[src/rtl/spu_lite_pkg.sv]
`default_nettype none
// ============================================================================
// Module      : spu_lite_pkg
// Description : Shared types and constants for the SPU_Lite fetch front end.
//               INSTR_W / PAIR_W size the instruction words, IMEM_ADDR_W is
//               the byte-address width of the instruction memory, and
//               fetch_entry_t is one buffered instruction pair.
// Revision    : 1.0 - initial release
// ============================================================================
package spu_lite_pkg;

  localparam int INSTR_W     = 32;
  localparam int PAIR_W      = 64;
  localparam int IMEM_ADDR_W = 10;

  typedef enum logic [1:0] {
    IDLE  = 2'd0,
    RUN   = 2'd1,
    FLUSH = 2'd2,
    HALT  = 2'd3
  } fetch_state_t;

  typedef struct packed {
    logic [0:INSTR_W-1]     instr0;
    logic [0:INSTR_W-1]     instr1;
    logic [0:IMEM_ADDR_W-1] pc;
    logic                   slot0_vld;
  } fetch_entry_t;

endpackage
`default_nettype wire

[src/rtl/spu_fetch_fifo.sv]
`default_nettype none
// ============================================================================
// Module      : spu_fetch_fifo
// Description : Instruction-pair buffer holding fetch_entry_t records.
//               Push and pop may occur in the same cycle; clear empties the
//               buffer synchronously and takes priority over push/pop.
// Ports       : clk, reset (async, active-high), clear, push, push_data,
//               pop, head (entry at read pointer), count (occupancy)
// Revision    : 1.0 - initial release
// ============================================================================
module spu_fetch_fifo
  import spu_lite_pkg::*;
#(
  parameter int FIFO_DEPTH = 4
) (
  input  logic                        clk,
  input  logic                        reset,
  input  logic                        clear,
  input  logic                        push,
  input  fetch_entry_t                push_data,
  input  logic                        pop,
  output fetch_entry_t                head,
  output logic [$clog2(FIFO_DEPTH):0] count
);

  localparam int PW = $clog2(FIFO_DEPTH);

  fetch_entry_t  r_mem [FIFO_DEPTH];
  logic [PW-1:0] r_wr_ptr;
  logic [PW-1:0] r_rd_ptr;
  logic [PW:0]   r_count;

  // Storage is not reset; validity is carried entirely by r_count.
  always_ff @(posedge clk) begin
    if (push && !clear) begin
      r_mem[r_wr_ptr] <= push_data;
    end
  end

  always_ff @(posedge clk or posedge reset) begin
    if (reset) begin
      r_wr_ptr <= '0;
      r_rd_ptr <= '0;
      r_count  <= '0;
    end else if (clear) begin
      r_wr_ptr <= '0;
      r_rd_ptr <= '0;
      r_count  <= '0;
    end else begin
      if (push) r_wr_ptr <= r_wr_ptr + 1'b1;
      if (pop)  r_rd_ptr <= r_rd_ptr + 1'b1;
      case ({push, pop})
        2'b10:   r_count <= r_count + 1'b1;
        2'b01:   r_count <= r_count - 1'b1;
        default: r_count <= r_count;
      endcase
    end
  end

  assign head  = r_mem[r_rd_ptr];
  assign count = r_count;

endmodule
`default_nettype wire

[src/rtl/spu_fetch_ctrl.sv]
`default_nettype none
// ============================================================================
// Module      : spu_fetch_ctrl
// Description : SPU_Lite instruction-fetch sequencer. Issues 8-byte aligned
//               fetches to a 1-cycle-latency instruction memory, buffers the
//               returned pairs and hands them to issue via valid/ready.
//               Handles branch redirect (flush) and halt.
// Ports       : clk, reset (async, active-high)
//               imem_req/imem_addr/imem_rdata  - instruction memory side
//               pair_valid/pair_instr0/pair_instr1/pair_slot0_vld/pair_pc,
//               pair_ready                     - issue side
//               branch_taken/branch_target     - redirect
//               halt                           - stop fetching
// Options     : FETCH_STATS_EN adds fetch_stall_cnt, a saturating count of
//               RUN cycles in which fetch was blocked by buffer credit.
// Revision    : 1.0 - initial release
// ============================================================================
module spu_fetch_ctrl
  import spu_lite_pkg::*;
#(
  parameter int ADDR_W     = 10,
  parameter int FIFO_DEPTH = 4
) (
  input  logic              clk,
  input  logic              reset,
  output logic              imem_req,
  output logic [0:ADDR_W-1] imem_addr,
  input  logic [0:PAIR_W-1] imem_rdata,
  output logic              pair_valid,
  output logic [0:INSTR_W-1] pair_instr0,
  output logic [0:INSTR_W-1] pair_instr1,
  output logic              pair_slot0_vld,
  output logic [0:ADDR_W-1] pair_pc,
  input  logic              pair_ready,
  input  logic              branch_taken,
  input  logic [0:ADDR_W-1] branch_target,
  input  logic              halt
`ifdef FETCH_STATS_EN
  ,
  output logic [0:31]       fetch_stall_cnt
`endif
);

  localparam int CW = $clog2(FIFO_DEPTH);

  fetch_state_t      r_state;
  fetch_state_t      w_next;
  logic [0:ADDR_W-1] r_fetch_pc;
  logic [0:ADDR_W-1] r_resp_pc;
  logic              r_resp_slot0;
  logic              r_inflight;
  logic              r_odd_pending;

  fetch_entry_t      w_head;
  fetch_entry_t      w_push_data;
  logic [CW:0]       w_count;
  logic [CW+1:0]     w_need;
  logic              w_active;
  logic              w_branch;
  logic              w_valid;
  logic              w_pop;
  logic              w_push;
  logic              w_credit;
  logic              w_req;

  assign w_active = (r_state == RUN) || (r_state == FLUSH);
  assign w_branch = w_active && branch_taken;
  assign w_valid  = (w_count != '0);
  assign w_pop    = w_valid && pair_ready && !w_branch;
  // A response landing in FLUSH belongs to the abandoned stream.
  assign w_push   = r_inflight && !w_branch && (r_state != FLUSH);

  // Occupancy after this cycle if a new request were issued now; the pop
  // in this cycle frees its slot immediately.
  assign w_need   = (CW+2)'(w_count) + (CW+2)'(r_inflight) + (CW+2)'(1)
                  - (CW+2)'(w_pop);
  assign w_credit = (w_need <= (CW+2)'(FIFO_DEPTH));
  assign w_req    = w_active && !w_branch && !halt && w_credit;

  always_comb begin
    w_next = r_state;
    case (r_state)
      IDLE:       w_next = RUN;
      RUN, FLUSH: begin
        if (halt)          w_next = HALT;
        else if (w_branch) w_next = r_inflight ? FLUSH : RUN;
        else               w_next = RUN;
      end
      HALT:       w_next = HALT;
      default:    w_next = IDLE;
    endcase
  end

  always_ff @(posedge clk or posedge reset) begin
    if (reset) begin
      r_state       <= IDLE;
      r_fetch_pc    <= '0;
      r_resp_pc     <= '0;
      r_resp_slot0  <= 1'b0;
      r_inflight    <= 1'b0;
      r_odd_pending <= 1'b0;
    end else begin
      r_state    <= w_next;
      r_inflight <= w_req;
      if (w_branch) begin
        r_fetch_pc    <= branch_target & ~ADDR_W'(7);
        r_odd_pending <= branch_target[ADDR_W-3];
      end else if (w_req) begin
        r_resp_pc     <= r_fetch_pc;
        r_resp_slot0  <= !r_odd_pending;
        r_fetch_pc    <= r_fetch_pc + ADDR_W'(8);
        r_odd_pending <= 1'b0;
      end
    end
  end

  always_comb begin
    w_push_data           = '0;
    w_push_data.instr0    = imem_rdata[0:INSTR_W-1];
    w_push_data.instr1    = imem_rdata[INSTR_W:PAIR_W-1];
    w_push_data.pc        = IMEM_ADDR_W'(r_resp_pc);
    w_push_data.slot0_vld = r_resp_slot0;
  end

  spu_fetch_fifo #(
    .FIFO_DEPTH (FIFO_DEPTH)
  ) u_fifo (
    .clk       (clk),
    .reset     (reset),
    .clear     (w_branch),
    .push      (w_push),
    .push_data (w_push_data),
    .pop       (w_pop),
    .head      (w_head),
    .count     (w_count)
  );

  assign imem_req       = w_req;
  assign imem_addr      = w_req ? r_fetch_pc : '0;
  assign pair_valid     = w_valid;
  // Head fields are masked so stale storage never shows on the outputs.
  assign pair_instr0    = w_valid ? w_head.instr0 : '0;
  assign pair_instr1    = w_valid ? w_head.instr1 : '0;
  assign pair_slot0_vld = w_valid && w_head.slot0_vld;
  assign pair_pc        = w_valid ? ADDR_W'(w_head.pc) : '0;

`ifdef FETCH_STATS_EN
  logic [0:31] r_stall_cnt;

  always_ff @(posedge clk or posedge reset) begin
    if (reset) begin
      r_stall_cnt <= '0;
    end else if ((r_state == RUN) && !w_branch && !halt && !w_credit
                 && (r_stall_cnt != '1)) begin
      r_stall_cnt <= r_stall_cnt + 32'd1;
    end
  end

  assign fetch_stall_cnt = r_stall_cnt;
`endif

endmodule
`default_nettype wire
[config.mk]
export PLATFORM = ihp-sg13g2
export DESIGN_NAME = spu_fetch_ctrl
export DESIGN_NICKNAME = d
export VERILOG_FILES = /design/src/rtl/spu_lite_pkg.sv /design/src/rtl/spu_fetch_fifo.sv /design/src/rtl/spu_fetch_ctrl.sv
export SDC_FILE = /design/constraint.sdc
export NUM_CORES = 1
export LEC_CHECK = 0
export BUFFER_PORTS_ARGS = -buffer_cell sg13g2_buf_2
export CORE_UTILIZATION = 58
export DETAILED_ROUTE_END_ITERATION = 16
export HOLD_SLACK_MARGIN = 0.06
export PLACE_DENSITY = 0.8
export SYNTH_ARGS = -nofsm -noshare
export SYNTH_HDL_FRONTEND = slang
export SYNTH_SLANG_ARGS = --single-unit
[constraint.sdc]
create_clock -name clk -period 1.7 [get_ports clk]
set_input_delay 0.255 -clock clk [delete_from_list [all_inputs] [get_ports clk]]
set_output_delay 0.255 -clock clk [all_outputs]
set_load 0.02 [all_outputs]
==> results of run 1 <==
-- area by class of cell --
type	count	area, µm²	area share (%)
inverter	10	59.88	0.1873
sequential	314	15400	48.16
tie	294	2134	6.675
timing repair buffer	287	2653	8.298
multi-input combinational	532	9653	30.20
clock buffer	50	2072	6.482
-- worst paths after layout --
check                            startpoint            end  slack, ns  cells after the start
max                         u_fifo.count[1]   imem_addr[4]       0.10                      8
min                        branch_target[7]  r_odd_pending       0.13                      3
max reg2reg                 u_fifo.count[1]   r_resp_pc[5]       0.13                     13
min reg2reg                   r_odd_pending   r_resp_slot0       0.31                      1
max in group asynchronous             reset   r_resp_slot0       1.02                      4
min in group asynchronous             reset  r_fetch_pc[6]       0.25                      2
-- power by group --
group | internal [mW] | total, mW | switching [mW]
logic | 2.17 | 3.34 | 1.17
registers | 10.2 | 10.4 | 0.126
clock network | 3.88 | 5.95 | 2.07
total | 16.3 | 19.7 | 3.37
-- per-layer routing --
metal | vias to the layer above | wire length (µm) | global-route usage (%)
Metal5 | - | 0 | 0
Metal3 | 66 | 18940 | 14.73
Metal1 | 4537 | - | -
Metal2 | 3806 | 24180 | 23.43
Metal4 | 0 | 386 | 0.05731
-- synthesized netlist by cell type, types with 5 or more instances --
library cell  count
o21ai_1          11
buf_2            29
mux4_1           72
inv_1             9
buf_4            10
buf_8             8
buf_1            29
nor3_1            5
a221oi_1          7
and2_1           84
a21o_1           10
dfrbpq_1        314
mux2_1          289
nor2_1           13
nand2_1          10
-- critical path, delay by kind of cell (launching register included) --
kind            cells  cell delay, ns
compound gates      1            0.16
buf+inv             4            0.35
flops               1            0.21
simple gates        3            0.33
-- cell families after synthesis --
family | synth area share [%]
xor gates and xnor gates | 0.3921
buffers and inverters | 3.347
DFF | 59.36
muxes | 30.82
and+or+nand+nor | 4.600
other | 0.05601
AOI/OAI and AO/OA | 1.421
-- sequential cells by signal, indices dropped and copies added, names as in the netlist --
signal / flops
u_fifo.r_rd_ptr: 2
r_inflight: 1
u_fifo.r_mem: 288
r_fetch_pc: 7
r_state: 2
u_fifo.r_wr_ptr: 2
r_odd_pending: 1
u_fifo.count: 3
r_resp_pc: 7
r_resp_slot0: 1
-- timing repair --
| action | CTS | global route |
|---|---|---|
| setup buffers | 8 | 13 |
| endpoints found under the setup margin | 25 | 67 |
| cloned | 0 | 0 |
| pin swaps | 2 | 5 |
| endpoints found under the hold margin | 0 | 0 |
| gates resized for setup | 4 | 17 |
-- metrics by stage --
stage          worst slack, ns  cell area [µm²]  total power [mW]  TNS [ns]
6_report                0.1006            31970             19.66         0
5_1_grt               -0.04271            31970             20.14   -0.1061
4_1_cts               0.001770            31800             19.67         0
3_5_place_dp            0.1226            29660             13.73         0
3_3_place_gp            0.1401            29660             13.71         0
2_1_floorplan           0.4293            28030             13.03         0
==> flow_summary.ini, run 1 <==
[status]
status = complete, no violations

[floorplanning]
io-pin-count = 166
row_count = 55
die_w_um = 246.4
tapCellCount = 0
coreArea_um2 = 43810
start_util_pct = 59.15
die_height_um = 246.4
die-area_um2 = 60700

[global_routing]
grt_max_degree = 9
antenna_found_initial = 0
grt-ovfl-total = 0
grt_pass1_wl_mm = 67.13
grt_pass1_vias = 9505
track_usage_pct = 9.326

[clocking]
clock_latency_ns = 0.31
cts_sinks = 314
tritoncts = done
holdBufCountCts = 0
cts.reportedPaths.clkPinSlew_ns = 0.02
htree_levels = 3
numCtsBuffers = 49
clk_root_buffer_cell = buf_8
cts_max_path_buffers = 3

[cells_and_area]
layout-drive-gt1-share_pct = 17.89
layout_common_cells = dfrbpq_1 (307), mux2_1 (289), tiehi (288), buf_2 (184), buf_1 (83)
antenna_cells = 0
fin_util_pct = 72.97
area_growth_syn_to_layout_pct = 23.36
final_common_cell = dfrbpq_1
fin_nets = 1567
final_cells = 1487
fill_cells = 1734

[detailed_routing]
avgRoutedWirePerCell_um = 29.26
vias = 8409
drc = 0
routed_wl_mm = 43.51
dr.pass1.iters = 4
drtIter0Drc = 306
postRouteAntennaNets = 0
vias_per_cell = 5.655

[sta]
slew_headroom_pct = 88.54
hold_viol_final = 0
fin_worst_skew_ns = 0.006237
whs_ns = 0.1299
setup_viol = 0
period_share_pct = 94.08
slew_viol_final = 0
worstMarginPinSlew_ns = 0.2874
drv_fanout = 0
min_period_ns = 1.599
max_freq_ghz = 0.6252

[setup_path]
slowest_stage = dfrbpq_2
worstSetupPathType = flop to output pin
worstPathMaxFanout = 8
path_cells = and2_1, a221oi_1, nand3_1, buf_2, inv_4, buf_8, and2_1, buf_2
critPathMaxStageDelay_ns = 0.21
end_kind = output pin
cp-start-kind = flop
arrival_ns = 1.34
crit_required_ns = 1.44

[yosys]
synth_area_leaders = dfrbpq_1 (59%), mux2_1 (20%), mux4_1 (11%), and2_1 (2.9%), buf_2 (1.0%)
ys_seq_area_share_pct = 59.36
synth_cell_types = 32
ys_ff_latch = 314
synth_cells = 934
syn_area_per_cell_um2 = 27.74
ys.flop_type = dfrbpq_1
synth_top_cell_area_share_pct = 59.36
yosys.area.top_type = dfrbpq_1
ys_warn_count = 1
synth_area_um2 = 25910

[pwr]
ir_drop_mv = 8.238
power_density_nw_per_um2 = 615.1
p_leak_nw = 979.4

[place]
gp_congestion = 0.5354
dp_hpwl_mm = 32.52
place_inst = 1416
port-buffer-count = 157

[hold_path]
hp-class = input port to flop

[run]
max_cap_violations = 0
Power figures use the tool's default switching activity.
==> run 2: changes to the inputs <==
ABC_AREA = 1   (was not set)
CORE_UTILIZATION = 59   (was 58)
PLACE_DENSITY = 0.81   (was 0.8)
==> run 2 against run 1 <==
Hold slack better by 0.0028 ns. Critical endpoint is now imem_addr[2]. Synthesized cell count rose by 86%. Routed wire length increased by 19%. Utilization increased by 1.2 points. Highest routed layer is now Metal5. Largest cell class unchanged. Synthesized area grew 4.6%.
==> flow_summary.ini, run 2 <==
[yosys]
ys.flop_type = dfrbpq_1
syn_area_per_cell_um2 = 15.65
yosys.area.top_type = dfrbpq_1
ys_ff_latch = 314
ys_top_cells_by_count = o21ai_1 (374), dfrbpq_1 (314), nand2_1 (314)
synth_top_cell_area_share_pct = 56.73
synth_cells = 1733
synth_cell_types = 29
ys_seq_area_share_pct = 56.73
ys_warn_count = 1
synth_area_leaders = dfrbpq_1 (57%), o21ai_1 (13%), nand2_1 (8.4%), a21oi_1 (5.1%), nand2b_1 (4.9%)
synth_area_um2 = 27110
yosysMostFrequentCell = o21ai_1

[place]
dp_hpwl_mm = 39.24
gp_congestion = 0.5160
place_area_um2 = 31350
detailedPlace.worstSlack_ns = 0.1918
port-buffer-count = 157

[setup_path]
path_cells = xnor2_1, buf_1, nor3_2, nand2_2, buf_2, buf_1, nor2_2, buf_2
arrival_ns = 1.37
critical_path_buf_inv_count = 4
critPathMaxStageDelay_ns = 0.21
slowest_stage = dfrbpq_2
worstSetupPathType = flop to output pin
cp-start-kind = flop
worstPathMaxFanout = 8
end_kind = output pin
crit_family = buffers and inverters
crit_required_ns = 1.44

[floorplanning]
start_util_pct = 59.83
tapCellCount = 0
die-area_um2 = 62190
coreArea_um2 = 45320
io-pin-count = 166
die_height_um = 249.4
die_w_um = 249.4
row_count = 56

[cells_and_area]
fin_util_pct = 74.15
largest_reg_flops = 288
final_common_cell = o21ai_1
antenna_cells = 0
top_register = u_fifo.r_mem
multi_input_area_um2 = 9653
final-seq-area_um2 = 15390
layout-drive-gt1-share_pct = 13.60
area_growth_syn_to_layout_pct = 23.93
final_area_um2 = 33600
fin_nets = 2397
layout_common_cells = o21ai_1 (374), nand2_1 (313), dfrbpq_1 (311), tiehi (288), buf_2 (208)
top_regs = u_fifo.r_mem x288, r_fetch_pc x7, r_resp_pc x7
fill_cells = 1996

[run]
max_cap_violations = 0

[global_routing]
antenna_found_initial = 0
track_usage_pct = 10.89
grt_pass1_vias = 12970
grt_max_degree = 9
grt_pass1_wl_mm = 82.58
grt-ovfl-total = 0

[clocking]
clk_root_buffer_cell = buf_8
htree_levels = 3
holdBufCountCts = 0
clock_latency_ns = 0.31
cts.reportedPaths.clkPinSlew_ns = 0.03
cts_max_path_buffers = 3
cts_sinks = 314
numCtsBuffers = 49
tritoncts = done

[sta]
finalSetupTns_ns = 0
whs_ns = 0.1326
period_share_pct = 95.41
min_period_ns = 1.622
hold_viol_final = 0
slew_viol_final = 0
worstMarginPinSlew_ns = 0.2695
drv_fanout = 0
setup_viol = 0
final.setup.worst_slack_ns = 0.07797
fin_worst_skew_ns = 0.006060
max_freq_ghz = 0.6165
slew_headroom_pct = 89.25
rsz0062_at_grt = yes

[hold_path]
hp-class = input port to flop

[detailed_routing]
postRouteAntennaNets = 0
dr_wl_metal4_mm = 1.705
dr.pass1.iters = 4
route.metal3.wl_mm = 21.66
avgRoutedWirePerCell_um = 22.35
drtIter0Drc = 727
wl_metal2_mm = 28.43
drc = 0
vias = 12890
vias_per_cell = 5.564
routed_wl_mm = 51.79

[pwr]
power_density_nw_per_um2 = 624.3
ir_drop_mv = 9.761
p_leak_nw = 946.5

[status]
status = complete, no violations
-- run 2: cell count changes after synthesis, moves of 72 or more --
cell,previous run,this run
o21ai_1,11,374
nand3_1,4,84
nand2b_1,2,145
nand2_1,10,314
inv_1,9,167
and2_1,84,0
a21oi_1,2,153
mux2_1,289,1
mux4_1,72,0
-- run 2: per-stage QoR --
step / total power, mW / instances
finish: 20.98 / 2317
global route: 21.76 / 2317
CTS: 20.91 / 2315
detailed placement: 14.91 / 2265
global placement: 14.80 / 2265
floorplan: 13.01 / 2025
-- run 2: cell families (layout without fill, tap and decap cells) --
group | count (synthesis) | count (layout) | synth area share, %
AOI/OAI and AO/OA | 534 | 534 | 17.95
muxes | 1 | 1 | 0.06692
xor gates and xnor gates | 5 | 5 | 0.2677
and+or+nand+nor | 574 | 574 | 17.08
other | 2 | 294 | 0.05353
DFF | 314 | 314 | 56.73
buffers and inverters | 303 | 595 | 7.849
-- run 2: worst paths after layout --
check,startpoint,endpoint,slack [ns],cells after the start
min reg2reg,u_fifo.r_mem[0][38],u_fifo.r_mem[0][38],0.28,2
max reg2reg,r_state[1],u_fifo.r_mem[0][45],0.18,11
min in group asynchronous,reset,r_fetch_pc[0],0.28,2
max,r_state[1],imem_addr[2],0.08,8
max in group asynchronous,reset,r_resp_pc[2],0.96,4
min,branch_target[7],r_odd_pending,0.13,3
-- run 2: worst register-to-register path: cells and delay by family (launching register included) --
kind / cells / stage delay [ns]
AOI/OAI and AO/OA: 2 / 0.25
buffers and inverters: 6 / 0.66
DFF: 1 / 0.22
and+or+nand+nor: 3 / 0.24
-- run 2: what timing repair did --
item,CTS,global route
hold endpoints to repair,0,0
gates resized for setup,16,37
setup endpoints to repair,60,76
setup buffers,0,2
pin swaps,1,2
-- run 2: routing by layer --
metal | vias up | GRT usage, % | part of all wire, %
Metal5 | - | 0 | 0.0019
Metal3 | 320 | 16.41 | 42
Metal2 | 5796 | 28.23 | 55
Metal4 | 2 | 0.1327 | 3.3
Metal1 | 6774 | - | -
-- run 2: power by group --
group	internal [mW]	total [mW]	switching (mW)
combinational	1.79	4.80	3.01
sequential	10.2	10.2	0.0668
clock	3.88	5.95	2.07
total	15.8	21.0	5.15
-- run 2: area by class of cell --
| class | instances | share of cell area, % |
|---|---|---|
| tie | 294 | 6.350 |
| inverter | 173 | 2.900 |
| sequential | 314 | 45.79 |
| clock buffer | 50 | 6.166 |
| timing repair buffer | 372 | 10.06 |
| multi-input combinational | 1114 | 28.73 |
==> run 3: changes to the inputs <==
PLACE_DENSITY = 0.83   (was 0.81)
==> run 3 against run 2 <==
Sequential cell count unchanged. Sequential power about the same. Register-to-register slack worse by 0.02 ns. Worst setup slack improved by 0.041 ns. Critical path depth fell by 2. Total power fell by 0.22%. Critical path type unchanged. Critical endpoint is now pair_instr1[5]. Highest routed layer is now Metal4.
==> flow_summary.ini, run 3 (synthesized netlist as in run 2, its figures left out) <==
[status]
status = complete, no violations

[sta]
drv_fanout = 0
setup_viol = 0
min_period_ns = 1.581
max_freq_ghz = 0.6325
finalSetupTns_ns = 0
slew_headroom_pct = 89.18
worstMarginPinSlew_ns = 0.2714
rsz0062_at_grt = no
period_share_pct = 93.00
fin_worst_skew_ns = 0.01094
slew_viol_final = 0
hold_viol_final = 0

[setup_path]
path_cells = buf_1, buf_2, nand2b_1, nand3_1, a21oi_1, buf_2
slowest_stage = dfrbpq_2
cp-start-kind = flop
worstPathMaxFanout = 8
worstSetupPathType = flop to output pin
end_kind = output pin
crit_family = buffers and inverters
rrSetupSlack_ns = 0.16
arrival_ns = 1.33
worst_path_most_repeated_cell = buf_2
critical_path_buf_inv_count = 3
crit_required_ns = 1.44
critPathMaxStageDelay_ns = 0.22

[floorplanning]
start_util_pct = 59.83
coreArea_um2 = 45320
io-pin-count = 166
die_height_um = 249.4
tapCellCount = 0
die_w_um = 249.4
die-area_um2 = 62190
row_count = 56

[cells_and_area]
layout-drive-gt1-share_pct = 13.22
final_common_cell = o21ai_1
fin_nets = 2417
area_growth_syn_to_layout_pct = 24.33
largest_reg_flops = 288
layout_common_cells = o21ai_1 (374), nand2_1 (313), dfrbpq_1 (311), tiehi (288), buf_2 (211)
top_register = u_fifo.r_mem
top_regs = u_fifo.r_mem x288, r_fetch_pc x7, r_resp_pc x7
final_cells = 2337
antenna_cells = 0
fill_cells = 1953

[hold_path]
hp-class = input port to flop

[clocking]
cts.reportedPaths.clkPinSlew_ns = 0.03
cts_max_path_buffers = 3
numCtsBuffers = 49
holdBufCountCts = 0
htree_levels = 3
clk_root_buffer_cell = buf_8
cts_sinks = 314
clock_latency_ns = 0.30
tritoncts = done

[place]
dp_hpwl_mm = 39.47
port-buffer-count = 157
place_inst = 2281
gp_congestion = 0.5017

[detailed_routing]
route.metal3.wl_mm = 21.51
drtIter0Drc = 712
avgRoutedWirePerCell_um = 22.32
drc = 0
wl_metal2_mm = 28.82
vias_per_cell = 5.559
postRouteAntennaNets = 0
routed_wl_mm = 52.16
dr.pass1.iters = 5
vias = 12990
dr_wl_metal4_mm = 1.832

[global_routing]
grt_max_degree = 9
grt-ovfl-total = 0
track_usage_pct = 10.82
grt_pass1_vias = 12930
grt_pass1_wl_mm = 81.89
antenna_found_initial = 0

[pwr]
p_leak_nw = 945.3
ir_drop_mv = 14.96
power_density_nw_per_um2 = 620.9

[run]
max_cap_violations = 0
## run 3: stage by stage
step	setup WS [ns]	utilization, %	power (mW)	instance area, µm²	hold WS [ns]
3_3_place_gp	0.1914	69.41	14.76	31450	0.2639
2_1_floorplan	0.4559	-	13.01	29230	0.2576
3_5_place_dp	0.1498	69.41	14.88	31450	0.2708
4_1_cts	0.003613	74.08	20.83	33570	0.1268
6_report	0.1190	74.39	20.93	33710	0.1537
5_1_grt	0.002514	74.39	21.67	33710	0.1259
## run 3: final timing paths
kind | from | endpoint | depth (start not counted)
worst max-delay path | u_fifo.r_rd_ptr[0] | pair_instr1[5] | 6
worst min-delay path | branch_target[7] | r_odd_pending | 3
worst max register to register | r_state[0] | u_fifo.r_mem[3][49] | 9
worst min register to register | r_odd_pending | r_resp_slot0 | 1
max in group asynchronous | reset | u_fifo.r_wr_ptr[0] | 3
min in group asynchronous | reset | r_fetch_pc[0] | 2
## run 3: cell type report
cell class / instances / area (µm²) / area share (%)
inverters: 173 / 974.3 / 2.890
clock buffers: 50 / 2072 / 6.146
multi-input cells: 1114 / 9616 / 28.53
repair buffers: 392 / 3527 / 10.46
flip-flops and latches: 314 / 15390 / 45.65
tie cells: 294 / 2134 / 6.329
## run 3: worst register-to-register path: stages, from the launching register on
cell	delay, ns
dfrbpq_1	0.22
xor2_1	0.13
nand2_2	0.10
nand2_1	0.11
inv_2	0.08
nand3_1	0.20
buf_8	0.15
buf_2	0.11
buf_1	0.15
o21ai_1	0.15
## run 3: per-layer routing
layer | vias up | part of all wire [%] | track usage (%)
Metal1 | 6796 | - | -
Metal5 | - | 0 | 0
Metal2 | 5829 | 55 | 28.05
Metal4 | 0 | 3.5 | 0.1956
Metal3 | 367 | 41 | 16.23
## run 3: what timing repair did
item | CTS | global route
setup buffers | 3 | 3
setup endpoints to repair | 74 | 65
pin swaps | 1 | 3
resized for setup | 8 | 40
## run 3: power by group
part	switching, mW	internal (mW)
Combinational	3.01	1.75
Clock	2.06	3.88
Sequential	0.0705	10.2
